<file path="src/rtl/nibble_serial_addsub.sv">
// nibble_serial_addsub: add/subtract NIBBLES*4-bit operands one nibble per clock, LSB first
module nibble_serial_addsub #(
  parameter int NIBBLES = 4,
  localparam int W = 4 * NIBBLES,
  localparam int IW = (NIBBLES > 1) ? $clog2(NIBBLES) : 1
) (
  input  logic         clk,
  input  logic         rst_n,
  input  logic         start,
  input  logic [W-1:0] A,
  input  logic [W-1:0] B,
  input  logic         d,
  output logic         busy,
  output logic         done,
  output logic [W-1:0] S,
  output logic         Cout,
  output logic         ovf
);
  typedef enum logic [1:0] {IDLE, RUN, DONE} state_t;
  state_t state, state_n;
  logic [W-1:0] a_q, b_q, work, work_n;
  logic [IW-1:0] idx;
  logic d_q, carry, last, c3;
  logic [3:0] nb;
  logic [4:0] sum;
  always_comb begin
    nb = b_q[3:0] ^ {4{d_q}};
    sum = {1'b0, a_q[3:0]} + {1'b0, nb} + {4'b0, carry};
    c3 = a_q[3] ^ nb[3] ^ sum[3];
    work_n = (work >> 4) | (W'(sum[3:0]) << (W - 4));
    last = (idx == IW'(NIBBLES - 1));
    state_n = (state == RUN) ? (last ? DONE : RUN) : (start ? RUN : IDLE);
  end
  assign busy = (state == RUN);
  assign done = (state == DONE);
  always_ff @(posedge clk or negedge rst_n)
    if (!rst_n) state <= IDLE;
    else state <= state_n;
  // operands shift right so the active nibble is always in bits [3:0]
  always_ff @(posedge clk or negedge rst_n) begin
    if (!rst_n) begin
      a_q <= '0;
      b_q <= '0;
      d_q <= 1'b0;
      carry <= 1'b0;
      idx <= '0;
      work <= '0;
      S <= '0;
      Cout <= 1'b0;
      ovf <= 1'b0;
    end else if (state != RUN && start) begin
      a_q <= A;
      b_q <= B;
      d_q <= d;
      carry <= d;
      idx <= '0;
    end else if (state == RUN) begin
      a_q <= a_q >> 4;
      b_q <= b_q >> 4;
      work <= work_n;
      carry <= sum[4];
      idx <= last ? '0 : idx + 1'b1;
      if (last) begin
        S <= work_n;
        Cout <= sum[4];
        ovf <= c3 ^ sum[4];
      end
    end
  end
endmodule

</file>
<file path="config.mk">
export PLATFORM = ihp-sg13g2
export DESIGN_NAME = nibble_serial_addsub
export DESIGN_NICKNAME = d
export VERILOG_FILES = /design/src/rtl/nibble_serial_addsub.sv
export SDC_FILE = /design/constraint.sdc
export NUM_CORES = 1
export LEC_CHECK = 0
export ABC_AREA = 1
export ABC_CLOCK_PERIOD_IN_PS = 1300
export BUFFER_PORTS_ARGS = -buffer_cell sg13g2_buf_2
export CORE_ASPECT_RATIO = 1.4
export CORE_UTILIZATION = 31
export DETAILED_ROUTE_END_ITERATION = 10
export SLEW_MARGIN = 20
export SYNTH_ARGS = -nofsm -noshare
export SYNTH_HDL_FRONTEND = slang
export SYNTH_SLANG_ARGS = --single-unit
export TNS_END_PERCENT = 30
</file>
<file path="constraint.sdc">
create_clock -name clk -period 1.3 [get_ports clk]
set_input_delay 0 -clock clk [delete_from_list [all_inputs] [get_ports clk]]
set_output_delay 0 -clock clk [all_outputs]
set_load 0.1 [all_outputs]
</file>
==> results by group, run 1 <==
Hold path
  • Hold Path Class: in2reg

Global route
  • First-pass GRT wire length: between 15 and 20 mm
  • Antenna violations before repair: 0
  • All-layer global routing usage: between 5 and 6%
  • Vias in the first global route: about 2,500
  • Grt ovf: 0
  • Largest net degree at the start of global routing: 17

Route
  • DR pass1 iterations: 4
  • WL Metal3: 4.26 mm
  • Vias/cell: 5.18
  • Drc violations: 0
  • Metal2 wire length: ~5.6 mm
  • Metal4 routed WL: approximately 42 um
  • Routed wire length: about 9.9 mm
  • 1st-iter DRT viols: between 90 and 100
  • Remaining antenna violation count after routing: 0
  • Vias: about 2,400
  • Drt wl/cell: 21.3 um

Synth
  • Mapped cell area: about 5400 um^2
  • Register area share after synthesis: around three fifths
  • Yosys top cell area share: roughly 62%
  • Post-synth cell types: 19
  • Most used DFF post-synth: dfrbpq_1
  • Largest cells by area after synthesis: dfrbpq_1 (62%), nand2_1 (14%), nand3_1 (5.2%)
  • Synth Register Bits: 68
  • Synthesized-area fraction occupied by ao, oa, aoi and oai cells: 5.52%
  • Post-synthesis xor/xnor area fraction: 2.42%
  • Syn_nets: 350
  • Cell accounting for the most synthesized area: dfrbpq_1
  • Simple-gate portion of the synthesized area: 22.8%
  • Mapped Avg Cell Area: about 17 um^2
  • Yosys warnings: 1
  • Post-synthesis mux area share: 3.03%
  • Synth Instances: 314
  • Largest family of logic cells by synthesized area: simple AND/OR/NAND/NOR gates

Floorplan
  • Rows: 40
  • Die Span X: between 100 and 150 um
  • I/O pin cnt: 56
  • Core area: 16,800 um^2
  • Chip height: between 150 and 200 um
  • Tap cell count: 0
  • Initial cell density of the core: about a third
  • Die area: roughly 28,000 um^2

Status
  • Violated checks: fanout limit
  • Status: complete, but fails checks

Clock tree
  • # clock sinks: between 60 and 70
  • CTS Buffer Depth: 2
  • Clock latency on the worst-skew pair: between 0.2 and 0.3 ns
  • CTS tree: built
  • Post-CTS Setup Bufs: 0
  • Num CTS Buffers: 17
  • Max H-tree Level: 4
  • Root Buffer Master: buf_8
  • Clock transition at path regs: approximately 0.030 ns

Timing
  • Slew Viols, Final: 0
  • Max-fanout violation count: 1
  • RSZ-0062 raised after global routing: no
  • Max Freq: around 860 MHz
  • Tcrit/Tclk final: between 80 and 90%
  • Crit path time final: around 1.2 ns
  • Clock skew: between 0.006 and 0.007 ns
  • Finish-stage setup viols: 0
  • Hold Vio Cnt, Final: 0
  • Slew headroom: approximately nine tenths
  • Slew @ Worst Pin: 0.230 ns
  • Setup TNS Final: 0 ns

Critical path
  • Startpoint class of the critical path: flip-flop
  • Max FO, Critical Path: 8
  • CP peak stage delay: roughly 0.20 ns
  • Nature of the critical path endpoint: flip-flop
  • Worst Setup Path Type: reg2reg
  • Slowest-stage cell, CP: mux2_1
  • Critical path, cell by cell: inv_1 -> nand2_1 -> nor3_1 -> buf_2 -> buf_1 -> mux2_1
  • Worst EP required: between 1 and 1.5 ns
  • Arr. time, crit path: roughly 1.3 ns

Pwr
  • Sw power: around 3.1 mW
  • P_leak: approximately 640 nW
  • Peak VDD IR: around 22,000 uV
  • Pwr per Cell Area: approximately 1300 nW/um^2
  • Reg power frac: between 40% and 50%
  • Logic gate share of total power: around 30%
  • Clock power frac: about a quarter
  • Pint: about 7.0 mW
  • Switching Fraction: between 30% and 40%

Final layout
  • Share of post-route cells with drive strength above 1: between 10% and 20%
  • Post-route insts no fill: between 400 and 500
  • N_diodes: 0
  • Most frequent cells in the layout: nand2_1 (104), dfrbpq_1 (68), buf_2 (57), buf_1 (40), dlygate4sd3_1 (35)
  • Nets@finish: 489
  • Fillers: around 980
  • Leading cell type in the layout, fill and taps excluded: nand2_1
  • Area Growth Syn to Fin: 39.3%

Placed design
  • Post-DP HPWL: 7.52 mm
  • Port Buffers: between 50 and 60
  • Final RePlAce weighted congestion: approximately 0.50
  • Placed cells: between 300 and 400

Run
  • Max-cap violations: 0
sequential cells by signal (all words and copies together) (netlist names):
signal  count
Cout        1
S          16
a_q        16
b_q        16
carry       1
d_q         1
idx         2
ovf         1
state       2
work       12
final cells by class:
type / count / area (um^2) / area share, %
Clock inverter: 12 / 65.3 / 0.870
Inverter: 23 / 127 / 1.69
Timing Repair Buffer: 134 / 1420 / 18.9
Sequential cell: 68 / 3330 / 44.4
Clock buffer: 17 / 749 / 9.98
Multi-Input combinational cell: 209 / 1820 / 24.2
cell usage after synthesis (2+ instances only):
library cell  instances
buf_2                 7
nand3_1              31
nor2_1               18
dfrbpq_1             68
inv_1                23
o21ai_1              16
xnor2_1               5
xor2_1                4
nand2_1             104
nand2_2               2
mux2_1                9
buf_1                 7
a21oi_1              14
repair_timing:
action / 4_1_cts / 5_1_grt
setup endpoints to repair: 0 / 1
endpoints found under the hold margin: 39 / 0
hold buffers: 35 / 0
resized for setup: 0 / 2
metal layers:
metal	GRT usage, %	part of all wire, %
Metal5	0	0
Metal4	0	0.43
Metal3	7.66	43
Metal2	13.6	56
power by group through the flow:
| stage | Sequential [mW] | Clock [mW] | Combinational (mW) |
|---|---|---|---|
| floorplan | 5.26 | 0 | 1.46 |
| global placement | 4.48 | 0 | 2.93 |
| detailed placement | 4.50 | 0 | 2.97 |
| CTS | 4.48 | 2.64 | 3.05 |
| global route | 4.54 | 2.74 | 3.32 |
| finish | 4.47 | 2.60 | 3.02 |
critical path: cells and delay by family (launching register included):
| family | cells | cell delay [ns] |
|---|---|---|
| buffers and inverters | 3 | 0.38 |
| flip-flops | 1 | 0.17 |
| multiplexers | 1 | 0.20 |
| AND/OR/NAND/NOR | 2 | 0.30 |
metrics by stage:
step                instance area, um^2  setup WS [ns]  power [mW]  util, %  hold WS [ns]
floorplan                          5390          0.292        6.72        -        0.0970
global placement                   6090          0.221        7.41     36.3         0.174
detailed placement                 6110          0.146        7.48     36.5         0.177
CTS                                7500         0.0451        10.2     44.7         0.238
global route                       7510         0.0382        10.6     44.8         0.262
finish                             7510          0.133        10.1     44.8         0.263
worst paths after layout:
| check | to | cells after the start | slack [ns] | startpoint |
|---|---|---|---|---|
| max in group asynchronous | S[3]$_DFFE_PN0P_ | 6 | 0.35 | rst_n |
| hold / removal | a_q[14]$_DFFE_PN0P_ | 4 | 0.26 | A[14] |
| setup reg to reg | S[1]$_DFFE_PN0P_ | 6 | 0.13 | state[1]$_DFF_PN0_ |
| hold reg to reg | work[4]$_DFFE_PN0P_ | 2 | 0.29 | work[4]$_DFFE_PN0P_ |
| setup / recovery | S[1]$_DFFE_PN0P_ | 6 | 0.13 | state[1]$_DFF_PN0_ |
| min in group asynchronous | b_q[14]$_DFFE_PN0P_ | 2 | 0.35 | rst_n |
cells by family (layout without fill, tap and decap cells):
logic type,after synthesis,after routing
multiplexers,9,9
XOR/XNOR,9,9
buffers and inverters,37,186
flip-flops,68,68
AND/OR/NAND/NOR,159,159
AO/OA/AOI/OAI,32,32
(Power assumes the default switching activity.)
==> inputs of run 2 (changes only) <==
--- a/config.mk
+++ b/config.mk
@@ -6,11 +6,12 @@
 export NUM_CORES = 1
 export LEC_CHECK = 0
 export ABC_AREA = 1
-export ABC_CLOCK_PERIOD_IN_PS = 1300
+export ABC_CLOCK_PERIOD_IN_PS = 1020
 export BUFFER_PORTS_ARGS = -buffer_cell sg13g2_buf_2
 export CORE_ASPECT_RATIO = 1.4
 export CORE_UTILIZATION = 31
 export DETAILED_ROUTE_END_ITERATION = 10
+export GPL_TIMING_DRIVEN = 0
 export SLEW_MARGIN = 20
 export SYNTH_ARGS = -nofsm -noshare
 export SYNTH_HDL_FRONTEND = slang
==> constraint.sdc (replaced) <==
create_clock -name clk -period 1.02 [get_ports clk]
set_input_delay 0 -clock clk [delete_from_list [all_inputs] [get_ports clk]]
set_output_delay 0 -clock clk [all_outputs]
set_load 0.1 [all_outputs]
==> results by group, run 2 (synthesis gave the netlist of run 1 again) <==
Floorplan
  • Die area: 28,000 um^2
  • Rows: 40
  • Chip height: 191 um
  • Die Span X: 146 um
  • Initial cell density of the core: 32.1%
  • Tap cell count: 0
  • I/O pin cnt: 56
  • Core area: around 17,000 um^2

Placed design
  • Final RePlAce weighted congestion: between 0.5 and 0.6
  • Dpl ws: -0.379 ns
  • Post-DP HPWL: between 8 and 9 mm
  • Port Buffers: 55

Clock tree
  • # clock sinks: 68
  • CTS tree: built
  • Root Buffer Master: buf_8
  • Clock latency on the worst-skew pair: approximately 0.29 ns
  • CTS Buffer Depth: 2
  • Num CTS Buffers: 17
  • Clock transition at path regs: ~0.030 ns
  • Max H-tree Level: 4

Pwr
  • Peak VDD IR: ~15,000 uV
  • Pwr per Cell Area: ~1700 nW/um^2
  • P_leak: a little over 600 nW
  • Total power: roughly 14 mW

Hold path
  • Hold Path Cell Cnt: 4
  • Hold endpoint: b_q[13]$_DFFE_PN0P_
  • Hold Path Class: in2reg
  • HP Start: start

Timing
  • Slew Viols, Final: 0
  • RSZ-0062 raised after global routing: yes
  • Slew @ Worst Pin: around 0.26 ns
  • Max-fanout violation count: 1
  • Crit path time final: 1.05 ns
  • Tcrit/Tclk final: 103%
  • Clock skew: just under 0.005 ns
  • Slack of the critical path: -0.0322 ns
  • Slew headroom: 89.7%
  • Finish-stage setup viols: 6
  • Max Freq: 950 MHz
  • Hold Vio Cnt, Final: 0

Final layout
  • Leading cell type in the layout, fill and taps excluded: nand2_1
  • Area Growth Syn to Fin: 49.1%
  • Most frequent cells in the layout: nand2_1 (98), dfrbpq_1 (65), buf_2 (62), buf_1 (37), dlygate4sd3_1 (33)
  • N_diodes: 0
  • Share of post-route cells with drive strength above 1: 24.8%
  • Largest regs: S x16, a_q x16, b_q x16
  • Layout Utilization: between 40% and 50%
  • Nets@finish: between 500 and 600

Route
  • Vias/cell: 5.26
  • Drt wl/cell: 23.2 um
  • 1st-iter DRT viols: 91
  • Remaining antenna violation count after routing: 0
  • Routed wire length: between 10 and 15 mm
  • Vias: approximately 2,500
  • DR pass1 iterations: 4
  • Drc violations: 0

Critical path
  • R2R cell count: 7
  • Startpoint class of the critical path: flip-flop
  • Nature of the critical path endpoint: flip-flop
  • Worst R2R Setup Slack: -0.03 ns
  • Worst Setup Path Type: reg2reg
  • Worst EP required: 1.19 ns
  • Reg-to-Reg End: carry$_DFFE_PN0P_
  • RR Startpoint: d_q$_DFFE_PN0P_
  • Arr. time, crit path: ~1.2 ns
  • Max FO, Critical Path: 4

Run
  • Max-cap violations: 0

Global route
  • Largest net degree at the start of global routing: 17
  • Vias in the first global route: 2,675
  • All-layer global routing usage: under 10%
  • First-pass GRT wire length: ~18 mm
  • Grt ovf: 0
  • Antenna violations before repair: 0

Status
  • Violated checks: fanout limit, setup timing
  • Status: complete, but fails checks
[run 2: cell count changes in the layout (fill, tap and decap cells not counted), sizes merged]
cell,before,now
buf,116,134
dlygate4sd3,35,33
[run 2: critical path, cell delays in order, from the launching register on]
cell and delay [ns]:
dfrbpq_2 0.20, xnor2_1 0.13, xor2_1 0.14, o21ai_1 0.16
nand2_2 0.09, nand3_1 0.08, nand3_1 0.10, nand2_1 0.04
[run 2: per-stage QoR]
| stage | TNS [ns] | area [um^2] | cells | hold slack [ns] |
|---|---|---|---|---|
| 3_5_place_dp | -13.09 | 6070 | 394 | 0.180 |
| 4_1_cts | -0.0751 | 7670 | 469 | 0.0184 |
| 3_3_place_gp | -5.00 | 5890 | 369 | 0.176 |
| 6_report | -0.103 | 8030 | 479 | 0.0233 |
| 5_1_grt | -1.35 | 8030 | 479 | 0.0219 |
| 2_1_floorplan | 0 | 5390 | 314 | 0.0970 |
[run 2: per-layer routing]
layer | routed length (um) | GRT usage, %
Metal2 | 6360 | 15.4
Metal3 | 4680 | 8.56
Metal4 | 88 | 0.0992
Metal5 | 0 | 0
[run 2: worst max-delay path by stage]
stage                        from              endpoint  cells after the start
3_3_place_gp      d_q$_DFFE_PN0P_       ovf$_DFFE_PN0P_                      8
6_report          d_q$_DFFE_PN0P_     carry$_DFFE_PN0P_                      7
2_1_floorplan     d_q$_DFFE_PN0P_  work[15]$_DFFE_PN0P_                      8
3_5_place_dp   state[1]$_DFF_PN0_     S[11]$_DFFE_PN0P_                      8
5_1_grt           d_q$_DFFE_PN0P_     carry$_DFFE_PN0P_                      7
4_1_cts           d_q$_DFFE_PN0P_     carry$_DFFE_PN0P_                      8
[run 2: repair_timing]
action / in CTS / in global routing
setup buffers: 13 / 10
hold buffers: 33 / 0
gates resized for setup: 35 / 36
endpoints found under the setup margin: 66 / 52
pin swaps: 5 / 13
hold endpoints to repair: 34 / 0
cloned: 0 / 0
[run 2: where the power goes]
| part | total [mW] | internal, mW | switching, mW |
|---|---|---|---|
| clock | 3.32 | 2.38 | 0.942 |
| combinational | 4.90 | 1.95 | 2.95 |
| sequential | 5.70 | 5.29 | 0.411 |
| total | 13.9 | 9.62 | 4.30 |
[run 2: layout make-up]
cell class	instances	area (um^2)
plain buffers	14	229
repair buffers	136	1650
multi-input cells	209	1870
inverters	23	138
fillers	953	8730
clock buffers	17	749
clock inverters	12	65.3
flip-flops and latches	68	3340
==> inputs of run 3 (changes only) <==
--- a/config.mk
+++ b/config.mk
@@ -9,9 +9,10 @@
 export ABC_CLOCK_PERIOD_IN_PS = 1020
 export BUFFER_PORTS_ARGS = -buffer_cell sg13g2_buf_2
 export CORE_ASPECT_RATIO = 1.4
-export CORE_UTILIZATION = 31
+export CORE_UTILIZATION = 45
 export DETAILED_ROUTE_END_ITERATION = 10
 export GPL_TIMING_DRIVEN = 0
+export PLACE_DENSITY = 0.71
 export SLEW_MARGIN = 20
 export SYNTH_ARGS = -nofsm -noshare
 export SYNTH_HDL_FRONTEND = slang
==> results by group, run 3 (synthesis gave the netlist of run 1 again) <==
Status
  • Status: complete, but fails checks
  • Violated checks: fanout limit, setup timing

Critical path
  • Critical path, cell by cell: xnor2_1 -> xor2_1 -> o21ai_1 -> nand2_2 -> nand3_1 -> nand3_1 -> nand2_1
  • R2R cell count: 7
  • Worst Setup Path Type: reg2reg
  • Reg-to-Reg End: Cout$_DFFE_PN0P_
  • Worst EP required: approximately 1.2 ns
  • Worst R2R Setup Slack: -0.07 ns
  • CP peak stage delay: 0.20 ns
  • Max FO, Critical Path: 3
  • RR Startpoint: b_q[1]$_DFFE_PN0P_
  • Crit path max-delay family: simple AND/OR/NAND/NOR gates
  • CP Buf/Inv Count: 0
  • Arr. time, crit path: ~1.3 ns
  • Slowest-stage cell, CP: dfrbpq_1
  • Startpoint class of the critical path: flip-flop
  • CP dominant cell by count: nand3_1
  • Nature of the critical path endpoint: flip-flop

Clock tree
  • Num CTS Buffers: 17
  • CTS Buffer Depth: 2
  • CTS tree: built
  • Clock transition at path regs: about 0.030 ns
  • Max H-tree Level: 4
  • # clock sinks: between 60 and 70
  • Root Buffer Master: buf_4
  • Clock latency on the worst-skew pair: ~0.33 ns

Timing
  • Min Hold Slack: 0.132 ns
  • RSZ-0062 raised after global routing: yes
  • Slew headroom: around 90%
  • Clock skew: approximately 0.0054 ns
  • Tcrit/Tclk final: 107%
  • Slew @ Worst Pin: 0.250 ns
  • Max Freq: 916 MHz
  • Slack of the critical path: -0.0712 ns
  • Slew Viols, Final: 0
  • Hold Vio Cnt, Final: 0
  • Finish-stage setup viols: 7
  • Max-fanout violation count: 1
  • Crit path time final: around 1.1 ns

Placed design
  • Placed cell area: approximately 6100 um^2
  • Post-DP HPWL: around 7.7 mm
  • Port Buffers: 55
  • Final RePlAce weighted congestion: slightly above 0.5
  • Dpl ws: -0.359 ns
  • Placed cells: ~400

Pwr
  • P_leak: between 300 and 400 nW
  • Pwr per Cell Area: around 1600 nW/um^2
  • Peak VDD IR: between 20,000 and 30,000 uV

Global route
  • Largest net degree at the start of global routing: 17
  • All-layer global routing usage: under 10%
  • Grt ovf: 0
  • First-pass GRT wire length: 18.2 mm
  • Vias in the first global route: between 2,000 and 3,000
  • Antenna violations before repair: 0

Route
  • Drc violations: 0
  • Remaining antenna violation count after routing: 0
  • Routed wire length: 11.8 mm
  • DR pass1 iterations: 4
  • Drt wl/cell: about 25 um
  • Vias: between 2,000 and 3,000
  • 1st-iter DRT viols: around 210
  • Vias/cell: 5.58

Floorplan
  • Die area: 21,000 um^2
  • Initial cell density of the core: between 40 and 50%
  • Die Span X: 127 um
  • Chip height: around 160 um
  • Tap cell count: 0
  • I/O pin cnt: 56
  • Rows: 33
  • Core area: 11,500 um^2

Final layout
  • Sequential cell area: approximately 3300 um^2
  • Share of post-route cells with drive strength above 1: 24.3%
  • Leading cell type in the layout, fill and taps excluded: nand2_1
  • Area Growth Syn to Fin: 42.1%
  • Multi-input gate area: between 1500 and 2000 um^2
  • Layout Utilization: 66.6%
  • Most frequent cells in the layout: nand2_1 (96), dfrbpq_1 (66), buf_2 (62), buf_1 (37), dlygate4sd3_1 (35)
  • Design area: 7660 um^2
  • Fillers: around 530
  • N_diodes: 0
  • Nets@finish: 507
  • Largest regs: S x16, a_q x16, b_q x16
  • Post-route insts no fill: roughly 480

Run
  • Max-cap violations: 0

Hold path
  • Hold Path Class: in2async
-- run 3: cell count changes in the layout (fill, tap and decap cells not counted), moves of 2 or more --
cell	before	now
nand2_1	98	96
nor2_2	5	2
nand2_2	8	10
nor2_1	14	17
buf_16	21	3
buf_8	11	28
dlygate4sd3_1	33	35
-- run 3: power breakdown --
part           switching, mW  internal [mW]  total (mW)
combinational           2.95           1.88        4.83
clock                  0.772           1.22        1.99
sequential             0.398           5.28        5.67
-- run 3: final cells by class --
type                            instances  area share (%)
Timing Repair Buffer                  138            21.6
Sequential cell                        68            43.6
Inverter                               23            1.80
Clock buffer                           17            5.12
Multi-Input combinational cell        209            24.3
Buffer                                 14            2.77
Clock inverter                         12           0.853
-- run 3: metal layers --
| layer | global-route usage [%] | routed length, um |
|---|---|---|
| Metal3 | 11.1 | 4470 |
| Metal2 | 22.4 | 6840 |
| Metal4 | 0.180 | 486 |
| Metal5 | 0 | 0 |
-- run 3: timing repair --
| action | 4_1_cts | 5_1_grt |
|---|---|---|
| endpoints found under the hold margin | 35 | 0 |
| hold buffers | 35 | 0 |
| gates resized for setup | 40 | 27 |
| setup buffers | 9 | 16 |
| pin swaps | 4 | 21 |
| setup endpoints to repair | 68 | 54 |
-- run 3: worst min-delay path, cell delays in order --
cell   delay (ns)
buf_2        0.05
buf_1        0.12
buf_1        0.16
-- run 3: through the flow --
step / TNS (ns) / total power [mW]
detailed placement: -12.81 / 9.62
global placement: -5.50 / 9.37
CTS: -0.572 / 12.1
global route: -1.27 / 13.2
floorplan: 0 / 8.56
finish: -0.325 / 12.5
-- run 3: worst max-delay path by stage --
stage	from	cells after the start	to
after CTS	d_q$_DFFE_PN0P_	8	Cout$_DFFE_PN0P_
after detailed placement	state[1]$_DFF_PN0_	8	S[11]$_DFFE_PN0P_
after global placement	d_q$_DFFE_PN0P_	8	ovf$_DFFE_PN0P_
after floorplan	d_q$_DFFE_PN0P_	8	work[15]$_DFFE_PN0P_
after global routing	d_q$_DFFE_PN0P_	9	ovf$_DFFE_PN0P_
final	b_q[1]$_DFFE_PN0P_	7	Cout$_DFFE_PN0P_
